File: config.mk
export PLATFORM = ihp-sg13g2
export DESIGN_NAME = tdm_demux_1x4
export DESIGN_NICKNAME = d
export VERILOG_FILES = /design/src/rtl/tdm_demux_1x4.sv
export SDC_FILE = /design/constraint.sdc
export NUM_CORES = 1
export LEC_CHECK = 0
export ABC_AREA = 1
export ABC_CLOCK_PERIOD_IN_PS = 1000
export BUFFER_PORTS_ARGS = -buffer_cell sg13g2_buf_2
export CAP_MARGIN = 20
export CORE_ASPECT_RATIO = 1.4
export CORE_MARGIN = 20
export CORE_UTILIZATION = 52
export CTS_CLUSTER_SIZE = 6
export DETAILED_ROUTE_END_ITERATION = 16
export PLACE_DENSITY = 0.76
export SLEW_MARGIN = 10
export SYNTH_ARGS = -nofsm -noshare
export SYNTH_HDL_FRONTEND = slang
export SYNTH_SLANG_ARGS = --single-unit
export TNS_END_PERCENT = 100
File: constraint.sdc
create_clock -name clk -period 1 [get_ports clk]
set_input_delay 0.05 -clock clk [delete_from_list [all_inputs] [get_ports clk]]
set_output_delay 0.05 -clock clk [all_outputs]
set_load 0.02 [all_outputs]
File: src/rtl/tdm_demux_1x4.sv
// Receive side of a 4:1 TDM serial link: locks onto frame_sync, deserialises four channels.
// Optional error counter (err_cnt/err_clr) enabled by defining TDM_DEMUX_ERR_CNT_EN.
module tdm_demux_1x4 #(
  parameter int WIDTH = 8
) (
  input  logic                 clk,
  input  logic                 rst_n,
  input  logic                 din,
  input  logic                 din_valid,
  input  logic                 frame_sync,
`ifdef TDM_DEMUX_ERR_CNT_EN
  input  logic                 err_clr,
  output logic [7:0]           err_cnt,
`endif
  output logic [4*WIDTH-1:0]   dout,
  output logic                 out_valid,
  output logic                 locked,
  output logic [1:0]           slot,
  output logic                 sync_err
);

  localparam int CW = (WIDTH > 2) ? $clog2(WIDTH) : 1;
  localparam logic [CW-1:0] LAST_FRAME = CW'(WIDTH - 1);

  typedef enum logic {HUNT = 1'b0, RUN = 1'b1} state_t;

  state_t                      state_reg;
  state_t                      state_next;
  logic [1:0]                  slot_reg;
  logic [1:0]                  slot_next;
  logic [CW-1:0]               frame_reg;
  logic [CW-1:0]               frame_next;
  logic [3:0][WIDTH-1:0]       ch_reg;
  logic [3:0][WIDTH-1:0]       ch_next;
  logic [4*WIDTH-1:0]          dout_reg;
  logic                        out_valid_reg;
  logic                        sync_err_reg;

  // Beat classification; exactly one of hunt_start/early/missing/shift can fire per beat
  logic hunt_start;
  logic run_beat;
  logic missing;
  logic early;
  logic shift;
  logic restart;
  logic complete;

  always_comb begin
    hunt_start = din_valid && (state_reg == HUNT) && frame_sync;
    run_beat   = din_valid && (state_reg == RUN);
    missing    = run_beat && (slot_reg == 2'd0) && !frame_sync;
    early      = run_beat && (slot_reg != 2'd0) && frame_sync;
    shift      = run_beat && !missing && !early;
    restart    = hunt_start || early;
    complete   = shift && (slot_reg == 2'd3) && (frame_reg == LAST_FRAME);
  end

  // State register
  always_ff @(posedge clk or negedge rst_n) begin
    if (!rst_n) begin
      state_reg <= HUNT;
    end else begin
      state_reg <= state_next;
    end
  end

  // Next-state logic
  always_comb begin
    state_next = state_reg;
    case (state_reg)
      HUNT: if (hunt_start) state_next = RUN;
      RUN:  if (missing)    state_next = HUNT;
      default:              state_next = HUNT;
    endcase
  end

  // Output logic
  always_comb begin
    locked    = (state_reg == RUN);
    slot      = slot_reg;
    dout      = dout_reg;
    out_valid = out_valid_reg;
    sync_err  = sync_err_reg;
  end

  // A restart seeds ch0 with the sync beat and discards everything else
  for (genvar gi = 0; gi < 4; gi++) begin : g_ch
    assign ch_next[gi] = restart ? {{(WIDTH-1){1'b0}}, din & (gi == 0)}
                       : missing ? '0
                       : (shift && (slot_reg == 2'(gi))) ? {ch_reg[gi][WIDTH-2:0], din}
                       : ch_reg[gi];
  end

  always_comb begin
    slot_next  = slot_reg;
    frame_next = frame_reg;
    if (restart || missing) begin
      frame_next = '0;
      slot_next  = restart ? 2'd1 : 2'd0;
    end else if (shift) begin
      slot_next = slot_reg + 2'd1;
      if (slot_reg == 2'd3) begin
        frame_next = complete ? '0 : frame_reg + CW'(1);
      end
    end
  end

  always_ff @(posedge clk or negedge rst_n) begin
    if (!rst_n) begin
      slot_reg      <= 2'd0;
      frame_reg     <= '0;
      ch_reg        <= '0;
      dout_reg      <= '0;
      out_valid_reg <= 1'b0;
      sync_err_reg  <= 1'b0;
    end else begin
      slot_reg      <= slot_next;
      frame_reg     <= frame_next;
      ch_reg        <= ch_next;
      out_valid_reg <= complete;
      sync_err_reg  <= missing || early;
      // ch_next already holds the final bit of channel 3
      if (complete) begin
        dout_reg <= ch_next;
      end
    end
  end

`ifdef TDM_DEMUX_ERR_CNT_EN
  logic [7:0] err_cnt_reg;

  always_ff @(posedge clk or negedge rst_n) begin
    if (!rst_n) begin
      err_cnt_reg <= 8'd0;
    end else if (err_clr) begin
      err_cnt_reg <= 8'd0;
    end else if ((missing || early) && (err_cnt_reg != 8'hFF)) begin
      err_cnt_reg <= err_cnt_reg + 8'd1;
    end
  end

  assign err_cnt = err_cnt_reg;
`endif

endmodule
==> metrics.txt, run 1 <==
# TYPE chip_impl_metric gauge
chip_impl_metric{name="die-area",unit="mm2"} 0.0218
chip_impl_metric{name="worst_r2r_path_cells",unit=""} 9
chip_impl_metric{name="post-layout-total-power",unit="mW"} 8.94
chip_impl_info{name="largest_cells_by_area_after_synthesis",value="sg13g2_dfrbpq_1 59%, sg13g2_nand2_1 10%, sg13g2_a21oi_2 4.6%"} 1
chip_impl_info{name="outcome",value="complete, but fails checks"} 1
chip_impl_metric{name="grt_util_all_layers",unit="%"} 6.76
chip_impl_metric{name="p_sw",unit="mW"} 2.06
chip_impl_metric{name="whs_path_depth",unit=""} 4
chip_impl_metric{name="cpPeakStageDelay",unit="ns"} 0.20
chip_impl_metric{name="final.min_clock_period",unit="ns"} 1.23
chip_impl_metric{name="cts_inserted_buffers",unit=""} 17
chip_impl_metric{name="finish.net_count",unit=""} 481
chip_impl_metric{name="tritoncts_num_sinks",unit=""} 72
chip_impl_metric{name="post-dp-hpwl",unit="um"} 7610
chip_impl_metric{name="vias_per_cell",unit=""} 5.50
chip_impl_metric{name="synth.yosys.warnings",unit=""} 1
chip_impl_metric{name="drt-initial-drc-count",unit=""} 143
chip_impl_metric{name="power.share.switching",unit="%"} 23.0
chip_impl_metric{name="crit_path_max_fanout",unit=""} 6
chip_impl_metric{name="post-synth-top-area-fraction",unit="%"} 58.9
chip_impl_metric{name="nWellTaps",unit=""} 0
chip_impl_metric{name="rows",unit=""} 32
chip_impl_metric{name="comb_power_share",unit="%"} 23.3
chip_impl_metric{name="worst-endpoint-arrival",unit="ns"} 1.44
chip_impl_metric{name="max-cap-violations",unit=""} 0
chip_impl_metric{name="finalCritPeriodShare",unit="%"} 123
chip_impl_info{name="critical_path_class",value="reg2reg"} 1
chip_impl_info{name="timing.hold.worst.class",value="in2reg"} 1
chip_impl_metric{name="placement.cell_area",unit="mm2"} 0.00685
chip_impl_metric{name="drive_gt1_share",unit="%"} 34.0
chip_impl_metric{name="grt_pass1_vias",unit=""} 2758
chip_impl_metric{name="power_frac_seq",unit="%"} 54.3
chip_impl_info{name="critical_path.reg2reg.endpoint",value="dout[7]"} 1
chip_impl_metric{name="max_slew_margin",unit="%"} 90.7
chip_impl_info{name="worst_path_max_delay_cell",value="sg13g2_dfrbpq_2"} 1
chip_impl_metric{name="post-route-worst-setup-slack",unit="ns"} -0.231
chip_impl_metric{name="ff_latch_area",unit="mm2"} 0.00353
chip_impl_info{name="clock_tree_from_tritoncts",value="done"} 1
chip_impl_metric{name="netlist_instances",unit=""} 348
chip_impl_metric{name="cellPowerDensity",unit="mW/mm2"} 1140
chip_impl_metric{name="postLayoutCellArea",unit="mm2"} 0.00782
chip_impl_info{name="startpoint_type",value="register"} 1
chip_impl_metric{name="port_buffers",unit=""} 41
chip_impl_metric{name="stdcell_count",unit=""} 482
chip_impl_metric{name="power.leakage",unit="nW"} 258
chip_impl_metric{name="required",unit="ns"} 1.20
chip_impl_metric{name="final.fill_count",unit=""} 483
chip_impl_metric{name="worst_hold_slack",unit="ns"} 0.0420
chip_impl_info{name="crit_path_start",value="slot[0]"} 1
chip_impl_metric{name="grt_max_degree",unit=""} 17
chip_impl_metric{name="drt_pre_antenna_iters",unit=""} 4
chip_impl_metric{name="synth_cell_types",unit=""} 26
chip_impl_info{name="setup_repair_after_global_routing_missed_its_margin",value="yes"} 1
chip_impl_metric{name="io_pins",unit=""} 42
chip_impl_metric{name="finalMaxSlewViolations",unit=""} 0
chip_impl_metric{name="dp_cells",unit=""} 447
chip_impl_metric{name="register_area_share_after_synthesis",unit="%"} 58.9
chip_impl_metric{name="number_of_antenna_violations_at_the_first_check_in_global_routing",unit=""} 0
chip_impl_info{name="netlist.top_cell.by_area",value="sg13g2_dfrbpq_1"} 1
chip_impl_metric{name="worst_skew_pair.late_latency",unit="ns"} 0.33
chip_impl_info{name="violated_checks",value="max-fanout violations, negative setup slack"} 1
chip_impl_metric{name="ir_worst_vdd",unit="mV"} 9.24
chip_impl_metric{name="worst_margin_slew",unit="ns"} 0.233
chip_impl_metric{name="worst_case_clock_buffer_depth",unit=""} 2
chip_impl_metric{name="detail_route.drc_violations",unit=""} 0
chip_impl_metric{name="antenna_cell_count",unit=""} 0
chip_impl_info{name="layout.cells.most_common_list",value="69 x sg13g2_dfrbpq_1, 65 x sg13g2_nand2_1, 52 x sg13g2_inv_1"} 1
chip_impl_metric{name="maxClockFrequency",unit="MHz"} 812
chip_impl_metric{name="setup.reg_to_reg.worst_slack",unit="ns"} -0.23
chip_impl_metric{name="route.detailed.wl_per_inst",unit="um"} 22.4
chip_impl_metric{name="die_outline_width",unit="um"} 131
chip_impl_metric{name="net_count_of_the_mapped_netlist",unit=""} 353
chip_impl_info{name="clockRootBuffer",value="sg13g2_buf_4"} 1
chip_impl_metric{name="core-area",unit="mm2"} 0.0109
chip_impl_metric{name="finalHoldViolations",unit=""} 0
chip_impl_metric{name="drv_fanout",unit=""} 1
chip_impl_metric{name="die_h",unit="um"} 167
chip_impl_metric{name="clk_pwr_share",unit="%"} 22.4
chip_impl_metric{name="cts.clk_slew.worst_paths",unit="ns"} 0.03
chip_impl_info{name="crit_path_cell_trace",value="nor2_2 > nor2b_1 > nand2_2 > nand4_1 > nor2b_2 > buf_4 > buf_1 > nand2_1 > o21ai_1"} 1
chip_impl_metric{name="skew",unit="ns"} 0.00481
chip_impl_metric{name="area_growth",unit="%"} 30.7
chip_impl_metric{name="grt_first_pass_wirelength",unit="um"} 16600
chip_impl_metric{name="ctsHtreeMaxLevel",unit=""} 4
chip_impl_metric{name="final_core_util",unit="%"} 71.6
chip_impl_metric{name="gp_routability_congestion",unit=""} 0.499
chip_impl_info{name="timing.critical_path.to_type",value="register"} 1
chip_impl_info{name="critical_path.reg2reg.startpoint",value="slot[0]"} 1
chip_impl_metric{name="global_route.overflow_total",unit=""} 0
chip_impl_metric{name="multi_input_comb_area",unit="mm2"} 0.00203
chip_impl_metric{name="synthesis.area_per_instance",unit="um2"} 17.2
chip_impl_metric{name="final_setup_violation_count",unit=""} 64
chip_impl_metric{name="cellInternalPower",unit="mW"} 6.89
chip_impl_metric{name="synth.cell_area",unit="mm2"} 0.00598
chip_impl_info{name="crit_path_end",value="dout[7]"} 1
chip_impl_metric{name="drt_wl_total",unit="um"} 10800
chip_impl_metric{name="detailroute.via_count",unit=""} 2653
chip_impl_metric{name="post_synthesis_sequential_element_count",unit=""} 72
chip_impl_info{name="most_common_cell_after_layout_fill_and_taps_aside",value="sg13g2_dfrbpq_1"} 1
chip_impl_metric{name="initial_utilization",unit="%"} 54.8
chip_impl_metric{name="postRouteAntennaNets",unit=""} 0
==> routing by layer <==
metal / part of all wire, % / wire length (um) / global-route usage [%]
Metal3: 38 / 4080 / 9.52
Metal2: 60 / 6480 / 18.7
Metal5: 0 / 0 / 0
Metal4: 2.2 / 238 / 0
==> cell usage after synthesis <==
master           instances
sg13g2_a21oi_1          15
sg13g2_a21oi_2          19
sg13g2_a221oi_1          1
sg13g2_a22oi_1           1
sg13g2_and2_1           24
sg13g2_buf_16            2
sg13g2_buf_4             9
sg13g2_buf_8             1
sg13g2_dfrbpq_1         72
sg13g2_inv_1            47
sg13g2_inv_2             4
sg13g2_inv_4             1
sg13g2_inv_8             1
sg13g2_mux2_1            1
sg13g2_nand2_1          86
sg13g2_nand2_2           2
sg13g2_nand3_1          24
sg13g2_nand3b_1          1
sg13g2_nand4_1           3
sg13g2_nor2_1            7
sg13g2_nor2_2            5
sg13g2_nor2b_1           3
sg13g2_nor2b_2           1
sg13g2_nor3_1            1
sg13g2_nor3_2            1
sg13g2_o21ai_1          16
==> area by class of cell <==
class	instances	area share [%]
sequential	72	45.2
multi-input combinational	211	26.0
timing repair buffer	121	19.0
clock buffer	17	5.01
inverter	53	4.27
clock inverter	8	0.557
==> worst max-delay path, delay by kind of cell (launching register included) <==
kind | cells | cell delay [ns]
buffers and inverters | 2 | 0.26
flip-flops | 1 | 0.20
AO/OA/AOI/OAI | 1 | 0.05
AND/OR/NAND/NOR | 6 | 0.59
==> kinds of logic after synthesis <==
group / share of synthesized area (%)
muxes: 0.303
buffers and inverters: 9.34
and+or+nand+nor: 21.7
AOI/OAI and AO/OA: 9.73
DFF: 58.9
==> worst min-delay path by stage <==
stage	startpoint	end	slack [ns]
after global routing	din_valid	locked	0.05
after detailed placement	din_valid	slot[1]	0.24
after global placement	frame_sync	slot[1]	0.24
after CTS	din_valid	locked	0.02
after floorplan	din_valid	slot[1]	0.13
final	din_valid	locked	0.04
==> repair_timing <==
item,4_1_cts,5_1_grt
setup buffers,2,7
endpoints found under the setup margin,60,68
hold endpoints to repair,3,0
pin swaps,3,8
hold buffers,3,0
gates resized for setup,16,48
==> power groups by stage <==
stage          clock network (mW)  logic, mW  registers, mW
6_report                     2.00       2.08           4.86
5_1_grt                      2.16       2.28           4.89
4_1_cts                      2.03       1.88           4.85
3_5_place_dp                    0       1.73           4.89
3_3_place_gp                    0       1.68           4.88
2_1_floorplan                   0       1.16           4.90
==> stage by stage <==
step           setup WS [ns]  TNS (ns)
4_1_cts               -0.119     -3.73
3_3_place_gp         -0.0858     -2.65
3_5_place_dp          -0.107     -3.56
5_1_grt               -0.311    -13.65
6_report              -0.231     -9.22
2_1_floorplan        -0.0635     -2.21
(Power assumes the default switching activity.)
==> inputs of run 2 (changes only) <==
--- a/config.mk
+++ b/config.mk
@@ -7,5 +7,4 @@
 export LEC_CHECK = 0
 export ABC_AREA = 1
-export ABC_CLOCK_PERIOD_IN_PS = 1000
 export BUFFER_PORTS_ARGS = -buffer_cell sg13g2_buf_2
 export CAP_MARGIN = 20
==> constraint.sdc (replaced) <==
create_clock -name clk -period 1 [get_ports clk]
set_input_delay 0.05 -clock clk [delete_from_list [all_inputs] [get_ports clk]]
set_output_delay 0.05 -clock clk [all_outputs]
set_load 0.01 [all_outputs]
==> run 2 against run 1 <==
  * The flow still finishes with violations (max-fanout violations, negative setup slack)
  * Critical path type unchanged
  * Sequential share of layout area fell by 1.1 points
  * Count of clock-buffer cells in the layout is the same
  * Highest routed layer is now Metal5
  * Critical endpoint is now dout[10]
  * Non-clock buffer count is 15 higher
==> metrics.txt, run 2 (synthesis gave the netlist of run 1 again) <==
# TYPE chip_impl_metric gauge
chip_impl_metric{name="worst_case_clock_buffer_depth",unit=""} 2
chip_impl_metric{name="drt_pre_antenna_iters",unit=""} 4
chip_impl_metric{name="route.detailed.wl_per_inst",unit="um"} 23.9
chip_impl_metric{name="dp_cells",unit=""} 452
chip_impl_metric{name="core-area",unit="mm2"} 0.0109
chip_impl_metric{name="postRouteAntennaNets",unit=""} 0
chip_impl_info{name="violated_checks",value="max-fanout violations, negative setup slack"} 1
chip_impl_info{name="critical_path.reg2reg.startpoint",value="slot[1]"} 1
chip_impl_metric{name="crit_path_max_fanout",unit=""} 8
chip_impl_metric{name="drive_gt1_share",unit="%"} 36.6
chip_impl_metric{name="metal2_wirelength",unit="um"} 7130
chip_impl_metric{name="finalMaxSlewViolations",unit=""} 0
chip_impl_info{name="crit_path_end",value="dout[10]"} 1
chip_impl_metric{name="io_pins",unit=""} 42
chip_impl_metric{name="finalHoldViolations",unit=""} 0
chip_impl_metric{name="ir_worst_vdd",unit="mV"} 16.0
chip_impl_metric{name="antenna_cell_count",unit=""} 0
chip_impl_metric{name="cellPowerDensity",unit="mW/mm2"} 1130
chip_impl_metric{name="tritoncts_num_sinks",unit=""} 72
chip_impl_metric{name="final.fill_count",unit=""} 461
chip_impl_metric{name="metal4_wirelength",unit="um"} 724
chip_impl_info{name="timing.critical_path.to_type",value="register"} 1
chip_impl_metric{name="finalCritPeriodShare",unit="%"} 121
chip_impl_info{name="startpoint_type",value="register"} 1
chip_impl_metric{name="final_setup_violation_count",unit=""} 67
chip_impl_metric{name="post-layout-total-power",unit="mW"} 9.06
chip_impl_info{name="outcome",value="complete, but fails checks"} 1
chip_impl_metric{name="cellInternalPower",unit="mW"} 6.91
chip_impl_metric{name="vias_per_cell",unit=""} 5.65
chip_impl_metric{name="cts_inserted_buffers",unit=""} 17
chip_impl_info{name="clockRootBuffer",value="sg13g2_buf_4"} 1
chip_impl_metric{name="rows",unit=""} 32
chip_impl_info{name="critical_path_class",value="reg2reg"} 1
chip_impl_info{name="critical_path.reg2reg.endpoint",value="dout[10]"} 1
chip_impl_metric{name="area_growth",unit="%"} 34.1
chip_impl_metric{name="die-area",unit="mm2"} 0.0218
chip_impl_metric{name="die_h",unit="um"} 167
chip_impl_metric{name="fin_tns_setup",unit="ns"} -8.89
chip_impl_metric{name="setup.reg_to_reg.worst_slack",unit="ns"} -0.21
chip_impl_metric{name="stdcell_count",unit=""} 497
chip_impl_metric{name="grt_util_all_layers",unit="%"} 7.63
chip_impl_metric{name="detailroute.via_count",unit=""} 2808
chip_impl_metric{name="final.min_clock_period",unit="ns"} 1.21
chip_impl_metric{name="gp_routability_congestion",unit=""} 0.517
chip_impl_metric{name="port_buffers",unit=""} 41
chip_impl_metric{name="max-cap-violations",unit=""} 0
chip_impl_info{name="most_common_cell_after_layout_fill_and_taps_aside",value="sg13g2_dfrbpq_1"} 1
chip_impl_metric{name="grt_first_pass_wirelength",unit="um"} 18300
chip_impl_metric{name="detail_route.drc_violations",unit=""} 0
chip_impl_info{name="timing.hold.worst.class",value="in2reg"} 1
chip_impl_metric{name="post-route-worst-setup-slack",unit="ns"} -0.213
chip_impl_metric{name="comb_power_share",unit="%"} 24.2
chip_impl_metric{name="number_of_antenna_violations_at_the_first_check_in_global_routing",unit=""} 0
chip_impl_info{name="setup_repair_after_global_routing_missed_its_margin",value="yes"} 1
chip_impl_metric{name="postLayoutCellArea",unit="mm2"} 0.00802
chip_impl_metric{name="clk_pwr_share",unit="%"} 22.0
chip_impl_metric{name="grt_pass1_vias",unit=""} 2824
chip_impl_metric{name="required",unit="ns"} 1.22
chip_impl_metric{name="metal3RoutedLength",unit="um"} 4020
chip_impl_metric{name="post-dp-hpwl",unit="um"} 7810
chip_impl_metric{name="max_slew_margin",unit="%"} 90.1
chip_impl_metric{name="drt_wl_total",unit="um"} 11900
chip_impl_metric{name="power_frac_seq",unit="%"} 53.8
chip_impl_metric{name="cts.clk_slew.worst_paths",unit="ns"} 0.03
chip_impl_info{name="crit_path_start",value="slot[1]"} 1
chip_impl_metric{name="worst_r2r_path_cells",unit=""} 10
chip_impl_metric{name="grt_max_degree",unit=""} 17
chip_impl_metric{name="skew",unit="ns"} 0.00298
chip_impl_metric{name="drt-initial-drc-count",unit=""} 169
chip_impl_metric{name="worst_skew_pair.late_latency",unit="ns"} 0.34
chip_impl_info{name="layout.cells.most_common_list",value="69 x sg13g2_dfrbpq_1, 59 x sg13g2_nand2_1, 56 x sg13g2_buf_2"} 1
chip_impl_metric{name="worst_hold_slack",unit="ns"} 0.0217
chip_impl_metric{name="initial_utilization",unit="%"} 54.8
chip_impl_info{name="clock_tree_from_tritoncts",value="done"} 1
chip_impl_metric{name="global_route.overflow_total",unit=""} 0
chip_impl_metric{name="drv_fanout",unit=""} 1
chip_impl_metric{name="power.leakage",unit="nW"} 254
chip_impl_metric{name="worst_margin_slew",unit="ns"} 0.248
chip_impl_metric{name="finish.net_count",unit=""} 496
chip_impl_metric{name="power.share.switching",unit="%"} 23.7
chip_impl_metric{name="p_sw",unit="mW"} 2.15
chip_impl_metric{name="placement.cell_area",unit="mm2"} 0.00687
chip_impl_metric{name="worst-endpoint-arrival",unit="ns"} 1.43
chip_impl_metric{name="maxClockFrequency",unit="MHz"} 825
chip_impl_metric{name="die_outline_width",unit="um"} 131
chip_impl_metric{name="ctsHtreeMaxLevel",unit=""} 4
chip_impl_metric{name="nWellTaps",unit=""} 0
run 2: area by class of cell:
type                    count  area [um2]  share of cell area [%]
clock inverters             8        43.5                   0.543
flip-flops and latches     72        3530                    44.0
repair buffers            136        1650                    20.6
clock buffers              17         392                    4.88
inverters                  53         328                    4.09
multi-input cells         211        2070                    25.8
run 2: how the worst min path moves through the flow:
stage | startpoint | endpoint | slack (ns) | depth (start not counted)
final | frame_sync | locked | 0.02 | 4
after global routing | frame_sync | locked | 0.007 | 4
after CTS | frame_sync | locked | 0.006 | 4
after detailed placement | din_valid | slot[1] | 0.25 | 2
after global placement | din_valid | slot[1] | 0.25 | 2
after floorplan | din_valid | slot[1] | 0.13 | 1
run 2: power groups by stage:
| stage | logic, mW | clock network, mW | registers, mW |
|---|---|---|---|
| after floorplan | 1.16 | 0 | 4.87 |
| after global routing | 2.39 | 2.16 | 4.89 |
| after global placement | 1.65 | 0 | 4.87 |
| after detailed placement | 1.72 | 0 | 4.90 |
| final | 2.19 | 2.00 | 4.87 |
| after CTS | 2.00 | 2.03 | 4.86 |
run 2: layer usage:
layer / global-route usage (%) / up-vias / part of all wire [%]
Metal1: - / 1455 / -
Metal2: 22.6 / 1241 / 60
Metal3: 9.36 / 110 / 34
Metal4: 0.386 / 2 / 6.1
Metal5: 0 / - / 0.0084
run 2: worst max-delay path, cell delays in order, from the launching register on:
cell and delay (ns):
sg13g2_dfrbpq_2 0.20, sg13g2_nor2_2 0.11, sg13g2_nor2b_2 0.06, sg13g2_nand2_2 0.05, sg13g2_buf_2 0.10, sg13g2_nand4_1 0.13, sg13g2_buf_2 0.13, sg13g2_buf_8 0.10
sg13g2_a21oi_2 0.07, sg13g2_nand3_1 0.11, sg13g2_nand2_1 0.06
run 2: timing repair:
action / in CTS / in global routing
hold endpoints to repair: 2 / 0
resized for setup: 69 / 14
setup buffers: 13 / 4
endpoints found under the setup margin: 67 / 69
hold buffers: 3 / 0
cloned: 0 / 0
pin swaps: 11 / 6
run 2: through the flow:
stage,setup slack (ns),util (%)
after floorplan,-0.0443,-
after global placement,-0.156,62.9
after detailed placement,-0.226,62.9
after CTS,-0.133,72.4
after global routing,-0.285,73.5
final,-0.213,73.5
